===== src/rtl/edu_token_ctrl.sv =====
// Token-issue controller around the per-row token-setup stage: scans a latched ESM-head
// patch row by row and hands out one (row, col) token per valid/ready handshake.
module edu_token_ctrl #(
   parameter int NUM_UCROW = 4,
   parameter int NUM_UCCOL = 4,
   parameter int ROW_W     = $clog2(NUM_UCCOL) + 1,
   parameter int COL_W     = $clog2(NUM_UCROW) + 1
) (
   input  logic                             clk,
   input  logic                             rst,
   input  logic                             start,
   input  logic [NUM_UCCOL*NUM_UCROW*2-1:0] esmhead_in,
   output logic [NUM_UCROW*2-1:0]           esmhead_row,
   output logic [NUM_UCROW*2-1:0]           flag_out_row,
   input  logic                             token_exist_row_0,
   input  logic [COL_W-1:0]                 token_col_row_0,
   output logic                             token_valid,
   input  logic                             token_ready,
   output logic [ROW_W-1:0]                 token_row,
   output logic [COL_W-1:0]                 token_col,
   output logic                             busy,
   output logic                             done
);

   // state | meaning
   // IDLE  | waiting for start
   // SCAN  | one evaluation of the current row by the setup stage
   // ISSUE | token offered, waiting for token_ready
   // DONE  | one-cycle done pulse
   typedef enum logic [1:0] {IDLE, SCAN, ISSUE, DONE} state_t;

   localparam int RW     = 2 * NUM_UCROW;
   localparam int FIDX_W = $clog2(RW);
   localparam logic [ROW_W-1:0] LAST_ROW = ROW_W'(NUM_UCCOL - 1);

   state_t                             state;
   logic [NUM_UCCOL*NUM_UCROW*2-1:0]   esm_reg;
   logic [ROW_W-1:0]                   row_idx;
   logic [RW-1:0]                      flag_reg;

   always_ff @(posedge clk or posedge rst) begin
      if (rst) begin
         state       <= IDLE;
         esm_reg     <= '0;
         row_idx     <= '0;
         flag_reg    <= '0;
         token_row   <= '0;
         token_col   <= '0;
         token_valid <= 1'b0;
         done        <= 1'b0;
      end else begin
         done <= 1'b0;
         unique case (state)
            IDLE: begin
               if (start) begin
                  esm_reg  <= esmhead_in;
                  row_idx  <= '0;
                  flag_reg <= '0;
                  state    <= SCAN;
               end
            end
            SCAN: begin
               if (token_exist_row_0) begin
                  token_row   <= row_idx;
                  token_col   <= token_col_row_0;
                  token_valid <= 1'b1;
                  state       <= ISSUE;
               end else if (row_idx == LAST_ROW) begin
                  done  <= 1'b1;
                  state <= DONE;
               end else begin
                  row_idx  <= row_idx + ROW_W'(1);
                  flag_reg <= '0;
               end
            end
            ISSUE: begin
               // mark the accepted bit so the setup stage moves on to the next one
               if (token_ready) begin
                  flag_reg[token_col[FIDX_W-1:0]] <= 1'b1;
                  token_valid <= 1'b0;
                  state       <= SCAN;
               end
            end
            DONE: state <= IDLE;
            default: state <= IDLE;
         endcase
      end
   end

   always_comb begin
      esmhead_row = '0;
      if (state == SCAN || state == ISSUE) begin
         for (int r = 0; r < NUM_UCCOL; r++) begin
            if (row_idx == ROW_W'(r)) esmhead_row = esm_reg[r*RW +: RW];
         end
      end
   end

   assign flag_out_row = flag_reg;
   assign busy         = (state != IDLE);

endmodule


===== config.mk =====
export PLATFORM = ihp-sg13g2
export DESIGN_NAME = edu_token_ctrl
export DESIGN_NICKNAME = d
export VERILOG_FILES = /design/src/rtl/edu_token_ctrl.sv
export SDC_FILE = /design/constraint.sdc
export NUM_CORES = 1
export LEC_CHECK = 0
export ABC_CLOCK_PERIOD_IN_PS = 1500
export BUFFER_PORTS_ARGS = -buffer_cell sg13g2_buf_2
export CAP_MARGIN = 20
export CORE_ASPECT_RATIO = 1.25
export CORE_MARGIN = 24
export CORE_UTILIZATION = 50
export CTS_BUF_LIST = sg13g2_buf_4 sg13g2_buf_8 sg13g2_buf_16
export CTS_CLUSTER_DIAMETER = 150
export CTS_CLUSTER_SIZE = 7
export DETAILED_ROUTE_END_ITERATION = 7
export GPL_ROUTABILITY_DRIVEN = 1
export PLACE_DENSITY = 0.77
export SETUP_SLACK_MARGIN = 0.4
export SLEW_MARGIN = 0
export SYNTH_ARGS = -nofsm -noshare
export SYNTH_HDL_FRONTEND = slang
export SYNTH_SLANG_ARGS = --single-unit

===== constraint.sdc =====
create_clock -name clk -period 1.5 [get_ports clk]
set_input_delay 0 -clock clk [delete_from_list [all_inputs] [get_ports clk]]
set_output_delay 0 -clock clk [all_outputs]
set_load 0.005 [all_outputs]

==> out/results.tsv, run 1 <==
metric	value	unit
vdd_drop_max	8.15	mV
drtIter0Drc	154	
area_growth	30.4	%
synth_ff_type	dfrbpq_1	
finalMaxSlewViolations	0	
wire_per_inst	28.9	um
clk_latency	230	ps
grt_max_degree	9	
largest_reg_flops	32	
synth_area_leaders	dfrbpq_1, mux2_1, mux4_1	
critPathSlowestCell	dfrbpq_2	
grtUsagemetal4	0.00200	
multi_input_area	1790	um2
dp_slack	371	ps
place.gp.congestion	0.523	
r2r_slack	470	ps
dpl.hpwl	6850	um
die_h	155	um
dieArea	20800	um2
htree_levels	3	
start_util	0.527	
power.density	916	nW/um2
first_pass_iters	4	
vias	1982	
n_tap_cell	0	
netlist_area	4620	um2
antenna_found_initial	0	
critPathRequiredTime	1500	ps
setup_viol	0	
yosys_warnings	1	
ys_seq_area_frac	0.562	
clkSinkCount	53	
core_area	8770	um2
root_buffer	buf_4	
leakage	226	nW
routed_wirelength	9590	um
fill_cells	366	
busiest_layer	Metal2	
grtUsagemetal3	0.0901	
antennaDiodeCount	0	
reg2regPathDepth	4	
rows	27	
antenna_left	0	
worstPathArrival	1030	ps
setup_slack	468	ps
path_cells	buf_4, mux4_1, and2_1, buf_2	
cp_max_fo	8	
cp-start-kind	flop	
drc	0	
period_minus_slack	1030	ps
fin_setup_tns	0	ps
finClkSkew	4.64	ps
viasPerCell	5.97	
final_hold_viol_count	0	
cts_tree	built	
seq_area	2600	um2
io_pins	65	
yosys.area.top_type	dfrbpq_1	
grt_pass1_wl	14500	um
ys_ff_latch	53	
worst_slew_pin_slew	244	ps
yosysMostFrequentCell	dfrbpq_1	
min_path_type	in -> async	
grtUsagemetal2	0.176	
synthCells	207	
status	finished, final reports clean	
max_stage_delay	250	ps
grt_pass1_vias	2020	
final.period_utilization	0.688	
synth_commonest_cells	dfrbpq_1, mux2_1, nor2_1	
io_buffers	64	
synthDistinctLibCells	28	
synth_nets	247	
grt_remaining_overflow	0	
cts_buffer_depth	2	
endpoint_kind	output pin	
synth_top_area_frac	0.562	
syn_avg_cell_area	22.3	um2
finalNetCount	371	
layout-drive-gt1-share	0.289	
cap_violations	0	
maxSlewHeadroom	0.903	
grt_setup_unrepaired	true	
clk_pin_slew	50	ps
numCtsBuffers	9	
drv_fanout	0	
die_w	134	um
fmax	969	MHz
path_class	reg -> out	
track_usage	0.0646	
[metrics by stage]
step | util | cells | hold slack, ps | cell area, um2 | power, mW
floorplan | - | 207 | 81.3 | 4620 | 4.32
global placement | 0.590 | 280 | 165 | 5170 | 4.76
detailed placement | 0.590 | 280 | 164 | 5170 | 4.82
CTS | 0.680 | 329 | 13.8 | 5970 | 5.46
global route | 0.687 | 332 | 7.61 | 6020 | 5.83
finish | 0.687 | 332 | 26.5 | 6020 | 5.52
[final timing paths]
| check | start | end |
|---|---|---|
| setup / recovery | row_idx[1] | esmhead_row[7] |
| hold / removal | rst | token_col[0] |
| setup reg to reg | state[0] | esm_reg[27] |
| hold reg to reg | token_row[0] | token_row[0] |
| max in group asynchronous | rst | esm_reg[11] |
| min in group clk | token_exist_row_0 | row_idx[0] |
[kinds of logic after synthesis]
| kind of cell | share of synthesized area |
|---|---|
| muxes | 0.211 |
| and+or+nand+nor | 0.114 |
| DFF | 0.562 |
| AOI/OAI and AO/OA | 0.0601 |
| buffers and inverters | 0.0519 |
[area by class of cell]
type | count | area share
clock buffer | 9 | 0.0217
clock inverter | 3 | 0.00271
inverter | 7 | 0.00693
multi-input combinational | 132 | 0.297
sequential | 53 | 0.432
timing repair buffer | 128 | 0.239
[routing by layer]
layer	routed length [um]	vias to the layer above	share of wire
Metal3	3750	63	0.39
Metal1	-	1030	-
Metal5	49	-	0.0051
Metal2	5460	884	0.57
Metal4	326	5	0.034
[worst max-delay path: cells and delay by family, from the launching register on]
family | cells | cell delay [ps]
DFF | 1 | 250
buffers and inverters | 2 | 240
muxes | 1 | 240
and+or+nand+nor | 1 | 80
[timing repair]
| item | 4_1_cts | 5_1_grt |
|---|---|---|
| hold endpoints to repair | 36 | 0 |
| gates resized for setup | 12 | 7 |
| setup buffers | 1 | 3 |
| setup endpoints to repair | 31 | 22 |
| pin swaps | 1 | 1 |
| hold buffers | 36 | 0 |
| gates cloned | 0 | 0 |
[layout by cell type (no fill, tap or decap), types with 9 or more instances in the layout]
master         instances
buf_1                 16
buf_2                 71
mux2_1                37
o21ai_1                9
nor2_1                16
a21oi_1               10
dfrbpq_1              49
dlygate4sd3_1         36
buf_4                 12
[where the power goes]
group | switching (mW) | internal [mW] | total, mW
clock network | 0.286 | 0.227 | 0.513
registers | 0.285 | 2.80 | 3.09
logic | 0.772 | 1.15 | 1.92
Power figures use the tool's default switching activity.
==> run 2, diff against run 1 <==
ABC_AREA = 1   (was default)
ABC_CLOCK_PERIOD_IN_PS = 900   (was 1500)
CORE_UTILIZATION = 48   (was 50)
PLACE_DENSITY = 0.78   (was 0.77)
clock period = 0.9 ns   (was 1.5 ns; I/O delays follow)
==> run 2 against run 1 <==
Net effect: the flow now finishes with violations (setup timing); wire length rose by 41%; sequential cell count stayed put; clock-buffer cell count is the same; synthesized area shrank 1.4%; core utilization is 9.5 points higher; die area up 1.8%; final cell count grew 33%; hold slack improved by 4.4 ps.
==> out/results.tsv, run 2 <==
metric	value	unit	change
status	complete, but fails checks		
violations	setup timing		
power_frac_comb	0.426		+0.078
power.share.clock	0.092		about the same
critPathRequiredTime	900	ps	-600 ps
path_class	reg -> out		
synth_top_area_frac	0.570		+0.00787
setup_slack	-201	ps	-669 ps
antenna_left	0		unchanged
netlist_area	4550	um2	-1.4%
core_area	9200	um2	+4.9%
wl_metal4	1240	um	+280%
cp_max_fo	8		unchanged
leakage	207	nW	-8.3%
track_usage	0.0821		+0.0175
synth_comb_area_leader	simple AND/OR/NAND/NOR gates		
finalNetCount	478		+29%
rows	28		+3.7%
clkSinkCount	53		unchanged
dpl.hpwl	7450	um	+8.7%
wl_metal2	7020	um	+29%
yosysMostFrequentCell	dfrbpq_1		
switching_share	0.297		+0.0535
worstPathArrival	1100	ps	+70 ps
first_pass_iters	4		unchanged
wl_metal3	5260	um	+40%
mostFrequentLayoutCell	buf_2		
grt_setup_unrepaired	true		
period_minus_slack	1100	ps	
synth_ff_type	dfrbpq_1		
synth_commonest_cells	dfrbpq_1, a21oi_1, nand2_1		
wire_per_inst	30.5	um	+5.7%
synth-xor-area-share	0		unchanged
place.gp.congestion	0.518		-0.92%
cap_violations	0		unchanged
cts_buffer_depth	2		unchanged
cts_tree	built		
synth.area.mux_share	0.0956		-0.116
critPathSlowestCell	dfrbpq_2		
clk_latency	240	ps	about the same
synth_nets	303		+23%
io_pins	65		unchanged
maxSlewHeadroom	0.899		-0.00368
fmax	908	MHz	
grt_remaining_overflow	0		unchanged
setup_viol	56		+56
worst_slew_pin_slew	253	ps	+9.24 ps
syn_avg_cell_area	17.3	um2	-22%
synth_area_leaders	dfrbpq_1, mux2_1, a21oi_1		
finClkSkew	7.32	ps	+2.67 ps
min_path_type	in -> reg		
grt_pass1_wl	18700	um	+29%
finalMaxSlewViolations	0		unchanged
yosys.area.top_type	dfrbpq_1		
pwr-share-seq	0.482		-0.077
die_h	157	um	+0.94%
fill_cells	319		-13%
yosys_warnings	1		unchanged
drtIter0Drc	249		+62%
path_cells	buf_8, nand3_1, buf_8, nor2_1, a21oi_1, a21oi_1, buf_2		
grt_max_degree	9		unchanged
mostFrequentLayoutCells	buf_2, dfrbpq_1, dlygate4sd3_1		
viasPerCell	5.99		+0.35%
dieArea	21200	um2	+1.8%
total_power	10.4	mW	+88%
drc	0		unchanged
antennaDiodeCount	0		unchanged
final.period_utilization	1.22		
antenna_found_initial	0		unchanged
synth_simple_gate_area_frac	0.177		+0.0622
routed_wirelength	13500	um	+41%
layout-drive-gt1-share	0.436		+0.147
synthDistinctLibCells	21		-25%
htree_levels	3		unchanged
grt_pass1_vias	2678		+33%
multi_input_area	1920	um2	+7.4%
crit_buf_inv	3		+1
synth_compound_gate_area_share	0.102		+0.0414
io_buffers	64		unchanged
power.density	1450	nW/um2	+58%
n_tap_cell	0		unchanged
p_sw	3.09	mW	+130%
root_buffer	buf_4		
max_stage_delay	220	ps	-30 ps
die_w	135	um	+0.87%
cp_top_family	buffers and inverters		
placed_area	5410	um2	+4.6%
seq_area	2620	um2	+0.77%
drv_fanout	0		unchanged
ys_ff_latch	53		unchanged
fin_setup_tns	-6820	ps	-6820 ps
vias	2654		+34%
postLayoutCellArea	7190	um2	+19%
final_hold_viol_count	0		unchanged
vdd_drop_max	25.6	mV	+210%
synthCells	263		+27%
start_util	0.495		-0.0313
ys_seq_area_frac	0.570		+0.00787
cp-start-kind	flop		
area_growth	57.8	%	
largest_reg_flops	32		unchanged
endpoint_kind	output pin		
internal_power	7.31	mW	+75%
clk_pin_slew	60	ps	about the same
numCtsBuffers	9		unchanged
[run 2: power groups by stage]
stage | combinational (mW) | clock (mW) | sequential (mW)
after global placement | 2.64 | 0 | 4.94
after floorplan | 1.77 | 0 | 4.87
after CTS | 3.76 | 0.940 | 4.93
final | 4.43 | 0.960 | 5.01
after detailed placement | 2.70 | 0 | 4.98
after global routing | 4.76 | 1.08 | 5.08
[run 2: routing by layer]
metal,vias to the layer above,share of wire,track usage
Metal2,1232,0.52,0.213
Metal3,149,0.39,0.116
Metal1,1273,-,-
Metal5,-,0,0
Metal4,0,0.092,0.0116
[run 2: cells by family after synthesis]
| group | Yosys count |
|---|---|
| compound gates | 49 |
| simple gates | 99 |
| flops | 53 |
| mux | 24 |
| buf+inv | 38 |
[run 2: path summary, 6_finish.rpt]
kind                                   start  slack [ps]  depth (start not counted)         endpoint
setup / recovery                  row_idx[0]        -200                          7   esmhead_row[4]
hold / removal             token_exist_row_0          30                          3         state[0]
setup reg to reg                    state[1]        -190                          9       esm_reg[8]
hold reg to reg                   esm_reg[6]         310                          2       esm_reg[6]
min in group asynchronous                rst          90                          3      esm_reg[22]
max in group asynchronous                rst         510                          3  flag_out_row[6]
[run 2: worst min-delay path: cells and delay by family]
kind,cells,cell delay [ps]
AO/OA/AOI/OAI,1,80
AND/OR/NAND/NOR,1,60
buffers and inverters,1,90
[run 2: layout make-up]
| class | count | share of cell area |
|---|---|---|
| sequential | 53 | 0.365 |
| timing repair buffer | 173 | 0.318 |
| multi-input combinational | 172 | 0.268 |
| inverter | 29 | 0.0265 |
| clock buffer | 9 | 0.0182 |
| clock inverter | 7 | 0.00530 |
[run 2: metrics by stage]
stage,utilization,std cells,hold WS [ps],setup WS [ps]
detailed placement,0.589,350,163,9.48
global route,0.782,443,19.8,-293
floorplan,-,263,55.9,34.9
global placement,0.589,350,159,43.6
CTS,0.753,438,5.71,-131
finish,0.782,443,30.8,-201
[run 2: timing repair]
item | in CTS | in global routing
resized for setup | 77 | 33
setup endpoints to repair | 78 | 78
setup buffers | 35 | 5
pin swaps | 15 | 23
hold buffers | 37 | 0
endpoints found under the hold margin | 37 | 0
==> run 3, diff against run 2 <==
--- a/config.mk
+++ b/config.mk
@@ -8,5 +8,5 @@
 export ABC_AREA = 1
 export ABC_CLOCK_PERIOD_IN_PS = 900
-export BUFFER_PORTS_ARGS = -buffer_cell sg13g2_buf_2
+export BUFFER_PORTS_ARGS = -buffer_cell sg13g2_buf_1
 export CAP_MARGIN = 20
 export CORE_ASPECT_RATIO = 1.25
==> constraint.sdc (replaced) <==
create_clock -name clk -period 0.9 [get_ports clk]
set_input_delay 0 -clock clk [delete_from_list [all_inputs] [get_ports clk]]
set_output_delay 0 -clock clk [all_outputs]
set_load 0.05 [all_outputs]
==> run 3 against run 2 <==
Net effect: the flow still finishes with violations (setup timing); clock-buffer cell count stayed put; core utilization is 2.4 points higher; wire length is 5.3% lower; critical path type is now reg -> reg; largest power group is now combinational cells.
==> out/results.tsv, run 3 (same netlist as run 2, synthesis figures left out) <==
metric	value	unit	change
r2r_slack	-190	ps	about the same
grtUsagemetal4	0.00307		-0.00856
timing.rr.end	flag_out_row[6]		
leakage	204	nW	-1.5%
cts_buffer_depth	2		unchanged
mostFrequentLayoutCells	buf_1, buf_8, dlygate4sd3_1		
cts_tree	built		
fmax	921	MHz	+1.4%
grtUsagemetal3	0.106		-0.00950
die_h	157	um	unchanged
routed_wirelength	12800	um	-5.3%
die_w	135	um	unchanged
io_pins	65		unchanged
endpoint	flag_out_row[6]		
track_usage	0.0801		-0.00197
clkSinkCount	53		unchanged
n_tap_cell	0		unchanged
period_minus_slack	1090	ps	-14.9 ps
antenna_left	0		unchanged
finalNetCount	472		-1.3%
layout-drive-gt1-share	0.349		-0.0862
grt_max_degree	9		unchanged
place.gp.congestion	0.525		+1.3%
fill_cells	294		-7.8%
setup_viol	54		-3.6%
power.density	1570	nW/um2	+8.5%
grtUsagemetal2	0.225		+0.0118
final_hold_viol_count	0		unchanged
vdd_drop_max	21.2	mV	-17%
cap_violations	0		unchanged
dieArea	21200	um2	unchanged
critPathRequiredTime	1020	ps	+120 ps
wire_per_inst	29.4	um	-3.6%
htree_levels	3		unchanged
drtIter0Drc	255		+2.4%
io_buffers	64		unchanged
grt_pass1_wl	18400	um	-1.5%
endpoint_kind	flop		
grt_pass1_vias	2504		-6.5%
cp_max_fo	8		unchanged
dpl.hpwl	7310	um	-1.8%
status	complete, but fails checks		
mostFrequentLayoutCell	buf_1		
busiest_layer	Metal2		
maxSlewHeadroom	0.907		+0.00762
worst_slew_pin_slew	234	ps	-19.1 ps
setup_slack	-186	ps	+14.9 ps
first_pass_iters	4		unchanged
crit_start	row_idx[0]		
finalMaxSlewViolations	0		unchanged
clk_latency	240	ps	about the same
path_class	reg -> reg		
drc	0		unchanged
finClkSkew	8.39	ps	+1.08 ps
reg2regPathDepth	10		+1
cp-start-kind	flop		
drv_fanout	0		unchanged
grt_remaining_overflow	0		unchanged
placed_area	5460	um2	+0.87%
min_path_type	in -> reg		
rr_startpoint	row_idx[0]		
grt_setup_unrepaired	true		
total_power	11.6	mW	+12%
antenna_found_initial	0		unchanged
core_area	9200	um2	unchanged
viasPerCell	5.85		-2.3%
final.period_utilization	1.21		-0.0166
numCtsBuffers	9		unchanged
utilization	0.806		+0.0245
clk_pin_slew	50	ps	about the same
postLayoutCellArea	7410	um2	+3.1%
rows	28		unchanged
root_buffer	buf_4		
area_growth	62.8	%	
vias	2546		-4.1%
worstPathArrival	1210	ps	+110 ps
largest_reg_flops	32		unchanged
dp_slack	-3.36	ps	-12.8 ps
fin_setup_tns	-6150	ps	+668 ps
violations	setup timing		
start_util	0.495		unchanged
antennaDiodeCount	0		unchanged
run 3: layout make-up:
type	instances	area [um2]	area share
flip-flops and latches	53	2630	0.355
repair buffers	167	2500	0.337
multi-input cells	172	1930	0.260
inverters	29	200	0.0269
clock buffers	9	131	0.0176
clock inverters	5	27.2	0.00367
run 3: through the flow:
stage,cells,hold slack (ps)
finish,435,67.0
global route,435,47.0
CTS,426,32.8
detailed placement,347,175
global placement,347,172
floorplan,263,55.9
run 3: report_power, final:
part           internal, mW  total, mW  switching, mW
Clock                 0.386      0.911          0.525
Sequential             4.56       5.04          0.478
Combinational          2.89       5.68           2.79
run 3: critical path, cell delays in order, from the launching register on:
cell	delay [ps]
dfrbpq_2	220
nand2_2	70
nor2_2	110
buf_1	100
buf_1	60
buf_2	70
nand2_2	70
nand3_1	70
buf_8	100
nand2_2	60
nand2_2	40
run 3: worst min path at each step:
stage | slack [ps] | start | depth (start not counted) | end
finish | 70 | token_ready | 4 | token_valid
global route | 50 | token_exist_row_0 | 3 | state[0]
CTS | 30 | token_exist_row_0 | 3 | state[0]
global placement | 170 | esmhead_in[11] | 3 | esm_reg[11]
detailed placement | 170 | esmhead_in[15] | 3 | esm_reg[15]
floorplan | 60 | token_exist_row_0 | 1 | done
run 3: what timing repair did:
| item | 4_1_cts | 5_1_grt |
|---|---|---|
| setup endpoints to repair | 78 | 78 |
| gates resized for setup | 120 | 25 |
| setup buffers | 28 | 9 |
| hold buffers | 37 | 0 |
| pin swaps | 20 | 8 |
| endpoints found under the hold margin | 38 | 0 |
run 3: per-layer routing:
layer | vias to the layer above | routed length [um]
Metal2 | 1152 | 6980
Metal5 | - | 12
Metal4 | 2 | 1070
Metal3 | 126 | 4730
Metal1 | 1266 | -
